File: src/rtl/pwm_pkg.sv
// Shared constants and state encoding for the PWM capture block.
package pwm_pkg;
  localparam int CNT_W_DEF    = 8;
  localparam int FILT_LEN_DEF = 3;
  localparam int CNT_MAX      = (1 << CNT_W_DEF) - 1;

  typedef enum logic [1:0] {
    IDLE = 2'd0,
    HIGH = 2'd1,
    LOW  = 2'd2
  } state_e;
endpackage

File: src/rtl/pwm_in_sync.sv
// PWM pad input conditioning: 2-flop synchronizer, optional glitch filter
// (PWM_CAPTURE_FILTER_EN) and rise/fall edge detect on the resulting level.
module pwm_in_sync #(
  parameter int FILT_LEN = 3
) (
  input  logic clk,
  input  logic rst_n,
  input  logic pwm_in,
  output logic rise,
  output logic fall,
  output logic level
);
  logic [1:0] sync_q, sync_d;
  logic       lvl_dly_q, lvl_dly_d;
  logic       s;

  if (FILT_LEN < 2) begin : g_filt_len_chk
    $error("pwm_in_sync: FILT_LEN must be at least 2");
  end

  assign sync_d = {sync_q[0], pwm_in};
  assign s      = sync_q[1];

`ifdef PWM_CAPTURE_FILTER_EN
  // Level changes only once FILT_LEN consecutive samples agree; the window
  // includes the current sample, so the extra latency is FILT_LEN-1.
  logic [FILT_LEN-2:0] hist_q, hist_d;
  logic [FILT_LEN-1:0] win;
  logic                flt_q, flt_d;

  always_comb begin
    win    = {hist_q, s};
    hist_d = win[FILT_LEN-2:0];
    level  = (&win || ~|win) ? s : flt_q;
    flt_d  = level;
  end

  always_ff @(posedge clk or negedge rst_n) begin
    if (!rst_n) begin
      hist_q <= '0;
      flt_q  <= 1'b0;
    end else begin
      hist_q <= hist_d;
      flt_q  <= flt_d;
    end
  end
`else
  assign level = s;
`endif

  assign lvl_dly_d = level;

  always_ff @(posedge clk or negedge rst_n) begin
    if (!rst_n) begin
      sync_q    <= 2'b00;
      lvl_dly_q <= 1'b0;
    end else begin
      sync_q    <= sync_d;
      lvl_dly_q <= lvl_dly_d;
    end
  end

  assign rise = level & ~lvl_dly_q;
  assign fall = ~level & lvl_dly_q;
endmodule

File: src/rtl/pwm_capture.sv
// Measures high time and rise-to-rise period of an external PWM line.
// Optional glitch filter in the input path: define PWM_CAPTURE_FILTER_EN.
module pwm_capture
  import pwm_pkg::*;
#(
  parameter int CNT_W    = CNT_W_DEF,
  parameter int FILT_LEN = FILT_LEN_DEF
) (
  input  logic             CLK,
  input  logic             RST_N,
  input  logic             PWM_IN,
  output logic [CNT_W-1:0] HIGH_CNT,
  output logic [CNT_W-1:0] PERIOD_CNT,
  output logic             VALID,
  output logic             TIMEOUT
);
  localparam logic [CNT_W-1:0] MAX_V = {CNT_W{1'b1}};
  localparam logic [CNT_W-1:0] ONE   = CNT_W'(1);

  logic rise, fall;
  logic sync_level_unused;

  pwm_in_sync #(.FILT_LEN(FILT_LEN)) u_in_sync (
    .clk    (CLK),
    .rst_n  (RST_N),
    .pwm_in (PWM_IN),
    .rise   (rise),
    .fall   (fall),
    .level  (sync_level_unused)
  );

  state_e           state_q, state_d;
  logic [CNT_W-1:0] hi_q, hi_d, per_q, per_d;
  logic [CNT_W-1:0] high_cnt_q, high_cnt_d, period_cnt_q, period_cnt_d;
  logic             valid_q, valid_d, timeout_q, timeout_d;

  always_comb begin
    state_d      = state_q;
    hi_d         = hi_q;
    per_d        = per_q;
    high_cnt_d   = high_cnt_q;
    period_cnt_d = period_cnt_q;
    valid_d      = 1'b0;
    timeout_d    = timeout_q;
    case (state_q)
      IDLE: begin
        if (rise) begin
          hi_d    = ONE;
          per_d   = ONE;
          state_d = HIGH;
        end
      end
      HIGH: begin
        if (per_q == MAX_V) begin
          state_d   = IDLE;
          hi_d      = '0;
          per_d     = '0;
          timeout_d = 1'b1;
        end else begin
          per_d = per_q + ONE;
          if (fall) state_d = LOW;
          else      hi_d    = hi_q + ONE;
        end
      end
      LOW: begin
        // A rise on the last countable cycle still closes the period.
        if (rise) begin
          high_cnt_d   = hi_q;
          period_cnt_d = per_q;
          valid_d      = 1'b1;
          timeout_d    = 1'b0;
          hi_d         = ONE;
          per_d        = ONE;
          state_d      = HIGH;
        end else if (per_q == MAX_V) begin
          state_d   = IDLE;
          hi_d      = '0;
          per_d     = '0;
          timeout_d = 1'b1;
        end else begin
          per_d = per_q + ONE;
        end
      end
      default: begin
        state_d = IDLE;
        hi_d    = '0;
        per_d   = '0;
      end
    endcase
  end

  always_ff @(posedge CLK or negedge RST_N) begin
    if (!RST_N) begin
      state_q      <= IDLE;
      hi_q         <= '0;
      per_q        <= '0;
      high_cnt_q   <= '0;
      period_cnt_q <= '0;
      valid_q      <= 1'b0;
      timeout_q    <= 1'b0;
    end else begin
      state_q      <= state_d;
      hi_q         <= hi_d;
      per_q        <= per_d;
      high_cnt_q   <= high_cnt_d;
      period_cnt_q <= period_cnt_d;
      valid_q      <= valid_d;
      timeout_q    <= timeout_d;
    end
  end

  assign HIGH_CNT   = high_cnt_q;
  assign PERIOD_CNT = period_cnt_q;
  assign VALID      = valid_q;
  assign TIMEOUT    = timeout_q;
endmodule

File: config.mk
export PLATFORM = ihp-sg13g2
export DESIGN_NAME = pwm_capture
export DESIGN_NICKNAME = d
export VERILOG_FILES = /design/src/rtl/pwm_pkg.sv /design/src/rtl/pwm_in_sync.sv /design/src/rtl/pwm_capture.sv
export SDC_FILE = /design/constraint.sdc
export NUM_CORES = 1
export LEC_CHECK = 0
export ABC_AREA = 1
export BUFFER_PORTS_ARGS = -buffer_cell sg13g2_buf_2
export CAP_MARGIN = 0
export CORE_UTILIZATION = 57
export CTS_CLUSTER_DIAMETER = 150
export CTS_CLUSTER_SIZE = 8
export DETAILED_ROUTE_END_ITERATION = 6
export GPL_ROUTABILITY_DRIVEN = 0
export PLACE_DENSITY_LB_ADDON = 0.25
export SETUP_SLACK_MARGIN = 0.4
export SYNTH_ARGS = -nofsm -noshare
export SYNTH_HDL_FRONTEND = slang
export SYNTH_SLANG_ARGS = --single-unit
export TNS_END_PERCENT = 100
File: constraint.sdc
create_clock -name CLK -period 1.2 [get_ports CLK]
set_input_delay 0.24 -clock CLK [delete_from_list [all_inputs] [get_ports CLK]]
set_output_delay 0.24 -clock CLK [all_outputs]
set_load 0.05 [all_outputs]
Word-level counts from Yosys, hierarchy flattened
Cells that the tools add are included.

Reductions and logical operators: 5. Mux-type cells: 20. Multiply operators: 0. Eq/ne operators: 7. Shift operators: 0. $add $sub $neg: 2. Magnitude comparators: 0. Div/mod/pow operators: 0. Bitwise gates (word level): 4.

Operators by type and width (count): 8-bit 2-to-1 mux (7); 8-bit case mux with 3 select lines (2); 8-bit by 1-bit adder with 8-bit output (second input constant) (2); 2-bit 2-to-1 mux (5); 3-bit inequality test (second input constant) (3); 8-bit equality test (second input constant) (1); 2-bit case mux with 3 select lines (1); 3-bit AND reduction (2); 1-bit 2-to-1 mux (4); 1-bit bitwise AND (2); 2-bit by 1-bit equality test with 1-bit output (second input constant) (1); 2-bit equality test (second input constant) (1); 2-bit zero test (1); 2-bit inequality test (second input constant) (1); 1-bit NOT (2); 1-bit case mux with 2 select lines (1); 2-bit AND reduction (1); 2-bit nonzero test (1).

Latch bits: 0. Logic and storage cells: 47. Memories kept: 0. Output and inout port bits: 18. Bits in writable memories: 0. Input port bits: 3. Bits in read-only memories: 0. Flip-flop bits (word level): 39.

Logic depth before layout (Yosys ltp)
Gate-level depths: netlist of run 1.

Depth after elaboration: 5. Gate-level depth with buffers: 10. Gate-level depth less buffers: 10.

Modules after synthesis
From an unflattened synthesis of run 1, not the netlist that was laid out.

Cell total of the unflattened synthesis: 199. Area, all modules: 3242.3 um^2.

Modules (own cells, without submodules): pwm_capture (sequential area each 1763.6 um^2, cells an instance 192, times used 1, area each 3059.1 um^2); pwm_in_sync (sequential area each 147.0 um^2, cells an instance 7, times used 1, area each 183.3 um^2).

Worst setup path before layout of run 1
Ideal clock, no wire load.

Kind: register to register. Start point: register per_q[0]. End point: register hi_q[2]. Buffers on the path: 1. Arrival time: 920 ps. Data required time: 1073 ps. Cell stages (with the launch flop): 10. Setup time: 127 ps. Period minus slack after synthesis: 1047 ps. Setup slack: 153 ps. Cell sequence: dfrbpq_1 -> nand2_2 -> nor3_2 -> nand2_2 -> nand2_2 -> nor2b_2 -> nor2_2 -> buf_8 -> nand2_2 -> o21ai_1.

Longest elaborated chain between the ends: 3. Elaborated cells on any way between the ends: 6. Those cells by class: 3 x eq/ne; 2 x mux; 1 x reduce/logical.

Ends and longest elaborated chain: start, declared (line pwm_capture.sv:33) `logic [CNT_W-1:0] hi_q, hi_d, per_q, per_d;`; start signal, assigned (line pwm_capture.sv:104) `per_q <= per_d;`; 8-bit equality test (*) (line pwm_capture.sv:54, pwm_capture.sv:75); 3-bit inequality test (no source line) or 8-bit 2-to-1 mux (tied branches); 3-bit AND reduction (no source line) or 8-bit case mux with 3 select lines (tied branches); end signal, assigned (line pwm_capture.sv:103) `hi_q <= hi_d;`; end, declared (line pwm_capture.sv:33).

Mark *: on every way between the ends. The rest lies on a longest branch, timed or not. A chain may end at the register's enable or synchronous reset.

Worst setup path in the final report of run 1
Start point: register per_q[0]. End point: register per_q[2].

Longest elaborated chain between the ends: 4. Elaborated cells on any way between the ends: 5. Those cells by class: 1 x add/sub; 1 x eq/ne; 3 x mux.

Ends and longest elaborated chain: 8-bit by 1-bit adder with 8-bit output or 8-bit equality test (tied branches); 8-bit 2-to-1 mux (*) (line pwm_capture.sv:54, pwm_capture.sv:75); 8-bit 2-to-1 mux (line pwm_capture.sv:67) `if (rise) begin`; 8-bit case mux with 3 select lines (*) (line pwm_capture.sv:45) `case (state_q)`.

Marked as above.

==> metrics.md, run 1 <==
| Metric | Value |
|---|---|
| Fin. max-slew vios | `0` |
| Initial Util | `0.593` |
| GR Util Metal2 | `0.220` |
| Synth area leaders | `dfrbpq_1, nor2_1, a21oi_1` |
| Via density per instance | `around 6.8` |
| DRT Wirelength | `slightly above 9000 microns` |
| Syn_nets | `188` |
| First-pass GRT wire length | `around 11,000 microns` |
| Initial antenna violation count | `0` |
| Worst-Margin Slew | `256 ps` |
| Fraction of layout instances using a drive strength above 1 | `0.495` |
| Metal3 GRT Util | `0.105` |
| Mux cell area share after synthesis | `0.0174` |
| Synthesized area | `3130 sq um` |
| Die width | `109 microns` |
| Worst Path Max Fanout | `2` |
| Port bufs | `20` |
| Most common cell in the netlist | `dfrbpq_1` |
| Dpl cells | `223` |
| Die height | `between 100 and 150 microns` |
| Area grow syn2layout | `49.7%` |
| Metal4 Track Usage GR | `0.00523` |
| Post-layout util | `0.889` |
| CTS root buffer | `buf_4` |
| CTS tree | `built` |
| Synth Instances | `185` |
| Peak VDD IR | `12.1 mV` |
| Yosys reg bits | `39` |
| Final hold vios | `0` |
| Hold Crit Class | `input port to register` |
| Worst Skew | `between 10 and 15 ps` |
| CP endpoint kind | `register` |
| Library cells used by synthesis | `20` |
| RSZ-0062 raised after global routing | `true` |
| Vias in the first global route | `1,655` |
| Inserted Clock Buffers | `9` |
| Synth Warn # | `1` |
| Worst-path clk slew | `about 50 ps` |
| Area share of the largest cell type after synthesis | `0.610` |
| Later-pin clock latency in the skew report | `230 ps` |
| Status | `complete, but fails checks` |
| Rows | `19` |
| GRT Resource Usage Total | `0.0783` |
| P_leak | `just over 90 nW` |
| Initial DRT Pass Iterations | `4` |
| Die footprint | `11,900 sq um` |
| GRT overflow | `0` |
| Final worst path period share | `1.01` |
| Slew headroom | `0.898` |
| Final setup fails | `1` |
| CP startpoint | `per_q[0]$_DFFE_PN0P_` |
| Largest family of logic cells by synthesized area | `simple AND/OR/NAND/NOR gates` |
| FILL cells | `approximately 130` |
| Post-Syn Area per Cell | `16.9 sq um` |
| Simple-gate share of the synthesized area | `0.216` |
| Compound-Gate Fraction of Synth Area | `0.0957` |
| CTS Buffer Depth | `2` |
| Total of max-cap violations | `0` |
| Vias post-DR | `1,900` |
| Yosys top cell by area | `dfrbpq_1` |
| Wire per inst | `around 32 microns` |
| Setup ws final | `-9.62 ps` |
| Top Ports | `21` |
| Period minus WS final | `1210 ps` |
| Failing checks | `setup timing` |
| Initial DRC count | `288` |
| Most used routing layer | `Metal2` |
| Final Power | `0.00516 W` |
| Max-fanout violation count | `0` |
| Reg2reg setup slack | `-10 ps` |
| Crit start category | `register` |
| R2r startpoint | `per_q[0]$_DFFE_PN0P_` |
| Finished Layout Cells | `281` |
| TritonCTS Sinks | `39` |
| N_taps | `0` |
| P per Cell Area | `1100 nW/um^2` |
| DR DRC count | `0` |
| N_diodes | `0` |
| Nets | `280` |
| Sequential share of the synthesized area | `0.610` |
| Critical path class | `register to register` |
| Setup TNS | `-9.62 ps` |
| H-tree Lvls | `3` |
| FF-to-FF path depth | `11` |
| Ys flop type | `dfrbpq_1` |
| CP required | `about 1300 ps` |
| Detailed placement HPWL | `approximately 3700 microns` |
| Largest net degree at the start of global routing | `9` |
| FF-to-FF End | `per_q[2]$_DFFE_PN0P_` |
| Fmax | `827 MHz` |
| Antenna-violating nets left | `0` |
| Core area | `5270 sq um` |
| HP Start | `PWM_IN` |
| Commonest cells in the netlist | `dfrbpq_1, nor2_1, inv_1` |
| CP arrival | `1280 ps` |
| Fraction of synthesized cell area in xor and xnor cells | `0` |
| CP endpoint | `per_q[2]$_DFFE_PN0P_` |
## worst min path at each step
stage	endpoint	slack, ps	cells past startpoint
finish	u_in_sync.sync_q[0]$_DFF_PN0_	100	1
global placement	u_in_sync.sync_q[1]$_DFF_PN0_	190	0
global route	u_in_sync.sync_q[0]$_DFF_PN0_	80	1
detailed placement	u_in_sync.sync_q[1]$_DFF_PN0_	190	0
floorplan	u_in_sync.sync_q[1]$_DFF_PN0_	180	0
CTS	u_in_sync.sync_q[0]$_DFF_PN0_	100	1
## cells in the final DEF, fill, tap and decap left out
cell,n
a21oi_2,10
nand3_1,5
nor2_2,22
dfrbpq_2,22
dfrbpq_1,17
nor2_1,14
nand4_1,2
nor3_2,8
a21oi_1,7
buf_2,14
o21ai_1,16
buf_16,3
buf_1,49
nor3_1,4
mux2_1,3
nor2b_2,1
buf_8,24
nand2_2,17
inv_1,17
nand2b_1,2
buf_4,9
nand3b_1,1
inv_4,4
nand2_1,5
inv_2,5
## power by group
group | switching (W) | internal [W]
clock | 0.000336 | 0.000325
sequential | 0.000243 | 0.00229
combinational | 0.00111 | 0.000856
total | 0.00169 | 0.00347
## metal layers
metal | part of all wire | up-vias | wire (microns)
Metal4 | 0.15 | 9 | 1380
Metal1 | - | 818 | -
Metal5 | 0.0093 | - | 84
Metal3 | 0.35 | 175 | 3170
Metal2 | 0.49 | 898 | 4440
## critical path, stage by stage (launching register included)
cell	delay, ps
dfrbpq_2	200
nand2_2	40
buf_1	60
buf_1	80
buf_1	80
buf_2	70
buf_1	70
buf_1	80
buf_2	80
buf_1	80
a21oi_2	80
o21ai_1	130
## per-stage QoR
stage | setup WS [ps] | cell area, sq um | hold WS, ps
5_1_grt | -46.5 | 4690 | 80.6
2_1_floorplan | 178 | 3200 | 184
3_5_place_dp | -4.84 | 3470 | 188
3_3_place_gp | 87.8 | 3470 | 185
6_report | -9.62 | 4690 | 97.2
4_1_cts | 175 | 4280 | 97.5
## cell type report
type	instances	area (sq um)	share of cell area
clock inverters	1	5.44	0.00116
multi-input cells	117	1250	0.266
inverters	25	167	0.0356
clock buffers	14	167	0.0356
flip-flops and latches	39	1950	0.416
repair buffers	85	1150	0.245
## state kept, by name (all words and copies together), names as in the netlist
| signal | count |
|---|---|
| HIGH_CNT | 8 |
| state_q | 2 |
| TIMEOUT | 1 |
| u_in_sync.sync_q | 2 |
| VALID | 1 |
| PERIOD_CNT | 8 |
| u_in_sync.lvl_dly_q | 1 |
| hi_q | 8 |
| per_q | 8 |
## logic make-up (layout without fill, tap and decap cells)
family | count (synthesis) | count (layout)
compound gates | 33 | 33
buf+inv | 29 | 125
flops | 39 | 39
mux | 3 | 3
simple gates | 81 | 81
## repair_timing
action | CTS | global route
setup buffers | 32 | 11
endpoints found under the setup margin | 47 | 53
pin swaps | 12 | 12
gates resized for setup | 69 | 65
hold buffers | 0 | 0
(Power assumes the default switching activity.)
==> run 2, diff against run 1 <==
Settings changed: ABC_AREA 1 to default, CORE_UTILIZATION 57 to 58, CTS_CLUSTER_SIZE 8 to 5.
==> metrics.md, run 2 <==
| Metric | Value |
|---|---|
| Status | `completed (was complete, but fails checks)` |
| Fin. max-slew vios | `0 (unchanged)` |
| Setup TNS | `0 ps (was -9.62 ps)` |
| Initial antenna violation count | `0 (unchanged)` |
| Final hold vios | `0 (unchanged)` |
| Rows | `20 (was 19)` |
| Yosys top cell by area | `dfrbpq_1 (unchanged)` |
| CTS root buffer | `buf_4 (unchanged)` |
| Crit start category | `register (unchanged)` |
| Worst hold path stage count | `1 (unchanged)` |
| Dpl cells | `228 (was 223)` |
| Post-Syn Area per Cell | `18.3 sq um (was 16.9 sq um)` |
| Synth area leaders | `dfrbpq_1, mux2_1, o21ai_1 (was dfrbpq_1, nor2_1, a21oi_1)` |
| Inserted Clock Buffers | `9 (unchanged)` |
| Synth Warn # | `1 (unchanged)` |
| Top Ports | `21 (unchanged)` |
| Initial DRT Pass Iterations | `4 (unchanged)` |
| Sequential share of the synthesized area | `0.517 (was 0.610)` |
| Detailed placement HPWL | `4690 microns (was 3750 microns)` |
| P per Cell Area | `905 nW/um^2 (was 1100 nW/um^2)` |
| Cts hold-fix bufs | `0 (unchanged)` |
| Worst-path clk slew | `40 ps (was 50 ps)` |
| Hold Crit Class | `input port to register (unchanged)` |
| Fraction of layout instances using a drive strength above 1 | `0.419 (was 0.495)` |
| CP required | `1300 ps (was 1270 ps)` |
| Port bufs | `20 (unchanged)` |
| Die footprint | `13,200 sq um (was 11,900 sq um)` |
| Worst Path Max Fanout | `5 (was 2)` |
| N_taps | `0 (unchanged)` |
| Reg2reg setup slack | `170 ps (was -10 ps)` |
| Worst-Margin Slew | `234 ps (was 256 ps)` |
| Total of max-cap violations | `0 (unchanged)` |
| Worst Skew | `6.65 ps (was 12.1 ps)` |
| Largest net degree at the start of global routing | `9 (unchanged)` |
| Most common cell in the netlist | `dfrbpq_1 (unchanged)` |
| DRT Wirelength | `8570 microns (was 9080 microns)` |
| Finished Layout Cells | `303 (was 281)` |
| N_diodes | `0 (unchanged)` |
| Fmax | `967 MHz (was 827 MHz)` |
| Die height | `115 microns (was 109 microns)` |
| Commonest cells in the netlist | `dfrbpq_1, o21ai_1, a21oi_1, inv_1 (was dfrbpq_1, nor2_1, inv_1)` |
| Final setup fails | `0 (was 1)` |
| Ys flop type | `dfrbpq_1 (unchanged)` |
| P_leak | `109 nW (was 91.9 nW)` |
| Core area | `5990 sq um (was 5270 sq um)` |
| Synthesized area | `3700 sq um (was 3130 sq um)` |
| Syn_nets | `205 (was 188)` |
| CTS tree | `built (unchanged)` |
| Placed cell areas | `3870 sq um (was 3470 sq um)` |
| Max-fanout violation count | `0 (unchanged)` |
| Pre-CTS setup slack | `125 ps (was -4.84 ps)` |
| Vias in the first global route | `1,827 (was 1,655)` |
| Library cells used by synthesis | `33 (was 20)` |
| Area grow syn2layout | `39.2% (was 49.7%)` |
| Wire per inst | `28.3 microns (was 32.3 microns)` |
| Slew headroom | `0.907 (was 0.898)` |
| Vias post-DR | `1,995 (was 1,900)` |
| RSZ-0062 raised after global routing | `true (unchanged)` |
| Initial Util | `0.618 (was 0.593)` |
| GRT overflow | `0 (unchanged)` |
| Setup ws final | `166 ps (was -9.62 ps)` |
| Period minus WS final | `1030 ps (was 1210 ps)` |
| Die width | `115 microns (was 109 microns)` |
| First-pass GRT wire length | `12,100 microns (was 10,500 microns)` |
| CP endpoint kind | `register (unchanged)` |
| GRT Resource Usage Total | `0.0856 (was 0.0783)` |
| Nets | `301 (was 280)` |
| Later-pin clock latency in the skew report | `230 ps (about the same)` |
| Initial DRC count | `176 (was 288)` |
| Commonest cells after routing, fill and taps aside | `buf_1, dfrbpq_2, buf_8 (was buf_1, buf_8, dfrbpq_2, nor2_2)` |
| Area share of the largest cell type after synthesis | `0.517 (was 0.610)` |
| Antenna-violating nets left | `0 (unchanged)` |
| Peak VDD IR | `8.48 mV (was 12.1 mV)` |
| CTS Buffer Depth | `2 (unchanged)` |
| Most common cell after layout, fill and taps aside | `buf_1 (unchanged)` |
| Post-route design area | `5150 sq um (was 4690 sq um)` |
| Synth Instances | `202 (was 185)` |
| Final worst path period share | `0.862 (was 1.01)` |
| Yosys reg bits | `39 (unchanged)` |
| CP arrival | `1140 ps (was 1280 ps)` |
| FILL cells | `181 (was 133)` |
| H-tree Lvls | `3 (unchanged)` |
| Critical path class | `register to register (unchanged)` |
| TritonCTS Sinks | `39 (unchanged)` |
| Via density per instance | `6.58 (was 6.76)` |
| FF-to-FF path depth | `6 (was 11)` |
| Min Hold Slack | `97.5 ps (was 97.2 ps)` |
| DR DRC count | `0 (unchanged)` |
## run 2: changes by cell type after synthesis, sizes merged, moves of 6 or more
cell / before / now
buf: 4 / 11
and2: 0 / 6
nor3: 12 / 4
inv: 25 / 14
mux2: 3 / 20
nand2: 22 / 15
nor2: 36 / 9
a22oi: 0 / 11
## run 2: power by group
group          internal [W]  switching, W
clock network      0.000333      0.000309
registers           0.00219      0.000174
logic              0.000824      0.000828
## run 2: worst max-delay path, cell delays in order, from the launching register on
cell,delay [ps]
dfrbpq_2,200
and4_2,250
buf_2,120
buf_1,70
a21oi_1,80
o21ai_1,130
o21ai_1,80
## run 2: per-stage QoR
| step | power [W] | utilization |
|---|---|---|
| floorplan | 0.00311 | - |
| detailed placement | 0.00336 | 0.646 |
| global placement | 0.00332 | 0.646 |
| CTS | 0.00442 | 0.797 |
| finish | 0.00465 | 0.859 |
| global route | 0.00485 | 0.859 |
## run 2: per-layer routing
metal,GRT usage,routed length (microns)
Metal2,0.231,4380
Metal3,0.119,3280
Metal4,0.00623,905
Metal5,0,0
## run 2: area by class of cell
class,instances,area (sq um),area share
flip-flops and latches,39,1970,0.383
multi-input cells,138,1610,0.314
repair buffers,96,1300,0.252
clock buffers,15,174,0.0339
inverters,14,83.5,0.0162
clock inverters,1,5.44,0.00106
## run 2: worst paths after layout
check	start	end
worst max-delay path	per_q[5]$_DFFE_PN0P_	hi_q[0]$_DFFE_PN0P_
worst min-delay path	PWM_IN	u_in_sync.sync_q[0]$_DFF_PN0_
worst max register to register	per_q[5]$_DFFE_PN0P_	hi_q[0]$_DFFE_PN0P_
worst min register to register	u_in_sync.sync_q[0]$_DFF_PN0_	u_in_sync.sync_q[1]$_DFF_PN0_
max in group asynchronous	RST_N	PERIOD_CNT[7]$_DFFE_PN0P_
min in group asynchronous	RST_N	HIGH_CNT[3]$_DFFE_PN0P_
## run 2: timing repair
action | in CTS | in global routing
setup endpoints to repair | 52 | 54
setup buffers | 41 | 18
pin swaps | 17 | 9
cloned | 0 | 0
gates resized for setup | 73 | 43
## run 2: logic make-up after synthesis
family                 count (synthesis)  share of synthesized area
flip-flops                            39                      0.517
XOR/XNOR                               1                    0.00393
AND/OR/NAND/NOR                       68                      0.173
buffers and inverters                 25                     0.0692
AO/OA/AOI/OAI                         49                      0.135
multiplexers                          20                      0.102
==> run 3, diff against run 2 <==
Settings changed: GPL_TIMING_DRIVEN from default to 0.
==> metrics.md, run 3 (synthesis results as in run 2) <==
| Metric | Value |
|---|---|
| Status | `completed (unchanged)` |
| Most common cell after layout, fill and taps aside | `buf_1 (unchanged)` |
| FILL cells | `182 (was 181)` |
| Nets | `280 (was 301)` |
| Vias in the first global route | `1,811 (was 1,827)` |
| Final setup fails | `0 (unchanged)` |
| HP Start | `PWM_IN (unchanged)` |
| Peak VDD IR | `12.8 mV (was 8.48 mV)` |
| DRT Wirelength | `8250 microns (was 8570 microns)` |
| Die footprint | `13,200 sq um (unchanged)` |
| CP endpoint kind | `register (unchanged)` |
| Worst-path clk slew | `50 ps (was 40 ps)` |
| Wire per inst | `29.3 microns (was 28.3 microns)` |
| FF-to-FF End | `hi_q[5]$_DFFE_PN0P_ (was hi_q[0]$_DFFE_PN0P_)` |
| CP required | `1290 ps (was 1300 ps)` |
| Sw frac | `0.281 (about the same)` |
| H-tree Lvls | `3 (unchanged)` |
| Critical path class | `register to register (unchanged)` |
| Commonest cells after routing, fill and taps aside | `buf_1, buf_8, dfrbpq_2 (was buf_1, dfrbpq_2, buf_8)` |
| Worst Path Max Fanout | `8 (was 5)` |
| WL Metal3 | `3060 microns (was 3280 microns)` |
| Min Hold Slack | `105 ps (was 97.5 ps)` |
| Fin. max-slew vios | `0 (unchanged)` |
| Worst Skew | `7.18 ps (was 6.65 ps)` |
| Inserted Clock Buffers | `9 (unchanged)` |
| First-pass GRT wire length | `12,100 microns (about the same)` |
| Hold Crit Class | `input port to register (unchanged)` |
| Period minus WS final | `1190 ps (was 1030 ps)` |
| R2r startpoint | `hi_q[0]$_DFFE_PN0P_ (was per_q[5]$_DFFE_PN0P_)` |
| Crit start category | `register (unchanged)` |
| Die width | `115 microns (unchanged)` |
| Initial antenna violation count | `0 (unchanged)` |
| N_diodes | `0 (unchanged)` |
| Largest net degree at the start of global routing | `9 (unchanged)` |
| Top Ports | `21 (unchanged)` |
| Die height | `115 microns (unchanged)` |
| Rows | `20 (unchanged)` |
| Via density per instance | `6.76 (was 6.58)` |
| Worst-Margin Slew | `254 ps (was 234 ps)` |
| CTS tree | `built (unchanged)` |
| Initial Util | `0.618 (unchanged)` |
| FF-to-FF path depth | `7 (was 6)` |
| CTS Buffer Depth | `2 (unchanged)` |
| Port bufs | `20 (unchanged)` |
| Max-fanout violation count | `0 (unchanged)` |
| Psw | `0.00132 W (was 0.00131 W)` |
| TritonCTS Sinks | `39 (unchanged)` |
| Slew headroom | `0.899 (was 0.907)` |
| Metal4 routed WL | `785 microns (was 905 microns)` |
| CTS root buffer | `buf_4 (unchanged)` |
| GRT overflow | `0 (unchanged)` |
| Worst hold path stage count | `1 (unchanged)` |
| Setup TNS | `0 ps (unchanged)` |
| Final hold vios | `0 (unchanged)` |
| DR DRC count | `0 (unchanged)` |
| Fraction of layout instances using a drive strength above 1 | `0.394 (was 0.419)` |
| Final worst path period share | `0.991 (was 0.862)` |
| Total of max-cap violations | `0 (unchanged)` |
| Area grow syn2layout | `35.9% (was 39.2%)` |
| Clock share of power | `0.140 (was 0.138)` |
| Hold Path End | `u_in_sync.sync_q[0]$_DFF_PN0_ (unchanged)` |
| Setup ws final | `11.3 ps (was 166 ps)` |
| Seq pwr share | `0.500 (was 0.507)` |
| Internal power | `0.00338 W (was 0.00334 W)` |
| GRT Resource Usage Total | `0.0856 (unchanged)` |
| Reg2reg setup slack | `10 ps (was 170 ps)` |
| Later-pin clock latency in the skew report | `220 ps (was 230 ps)` |
| RSZ-0062 raised after global routing | `true (unchanged)` |
| CP arrival | `1280 ps (was 1140 ps)` |
| N_taps | `0 (unchanged)` |
| P_leak | `117 nW (was 109 nW)` |
| Pre-CTS setup slack | `-132 ps (was 125 ps)` |
| Core area | `5990 sq um (unchanged)` |
| Initial DRT Pass Iterations | `4 (unchanged)` |
| Antenna-violating nets left | `0 (unchanged)` |
| Initial DRC count | `208 (was 176)` |
| WL Metal2 | `4410 microns (was 4380 microns)` |
| P per Cell Area | `935 nW/um^2 (was 905 nW/um^2)` |
| Fmax | `841 MHz (was 967 MHz)` |
| Combinational power share | `0.360 (was 0.355)` |
| Detailed placement HPWL | `4600 microns (was 4690 microns)` |
| Vias post-DR | `1,907 (was 1,995)` |
run 3: cell count changes in the layout (fill, tap and decap cells not counted), sizes merged:
| cell | previous run | this run |
|---|---|---|
| buf | 111 | 90 |
run 3: routing by layer:
layer | up-vias | track usage | share of wire
Metal2 | 879 | 0.239 | 0.53
Metal4 | 0 | 0.00366 | 0.095
Metal1 | 900 | - | -
Metal3 | 128 | 0.115 | 0.37
Metal5 | - | 0 | 0
run 3: worst max path at each step:
stage                     cells past startpoint                   start  slack [ps]                   to
final                                         7     hi_q[0]$_DFFE_PN0P_          10  hi_q[5]$_DFFE_PN0P_
after global routing                          7     hi_q[0]$_DFFE_PN0P_         -30  hi_q[5]$_DFFE_PN0P_
after CTS                                     9  state_q[1]$_DFFE_PN0P_         110  hi_q[1]$_DFFE_PN0P_
after detailed placement                      8  state_q[1]$_DFFE_PN0P_        -130  hi_q[7]$_DFFE_PN0P_
after global placement                        5    per_q[2]$_DFFE_PN0P_         180  hi_q[3]$_DFFE_PN0P_
after floorplan                               6    per_q[1]$_DFFE_PN0P_         320  hi_q[1]$_DFFE_PN0P_
run 3: area by class of cell:
cell class	instances	area, sq um	share of cell area
Inverter	14	83.5	0.0166
Clock inverter	1	5.44	0.00108
Buffer	11	203	0.0404
Multi-Input combinational cell	138	1610	0.319
Timing Repair Buffer	64	996	0.198
Clock buffer	15	174	0.0347
Sequential cell	39	1960	0.390
run 3: repair_timing:
item | CTS | global route
setup endpoints to repair | 53 | 54
setup buffers | 24 | 5
pin swaps | 13 | 9
gates resized for setup | 66 | 35
hold buffers | 0 | 0
run 3: worst max-delay path: stages, from the launching register on:
cell	delay (ps)
dfrbpq_1	170
buf_2	80
buf_1	150
nand4_1	260
buf_1	130
nor3_1	120
a22oi_1	100
o21ai_1	60
run 3: power groups by stage:
stage	Clock (W)	Sequential, W	Combinational, W
after floorplan	0	0.00249	0.000620
after global placement	0	0.00233	0.00102
after detailed placement	0	0.00232	0.00111
after CTS	0.000654	0.00231	0.00151
after global routing	0.000712	0.00238	0.00180
final	0.000658	0.00235	0.00169
run 3: metrics by stage:
| stage | instance area [sq um] | util | total power [W] | std cells |
|---|---|---|---|---|
| 2_1_floorplan | 3730 | - | 0.00311 | 202 |
| 3_3_place_gp | 3910 | 0.653 | 0.00335 | 222 |
| 3_5_place_dp | 4020 | 0.671 | 0.00343 | 237 |
| 4_1_cts | 4800 | 0.801 | 0.00447 | 277 |
| 5_1_grt | 5030 | 0.839 | 0.00489 | 282 |
| 6_report | 5030 | 0.839 | 0.00470 | 282 |
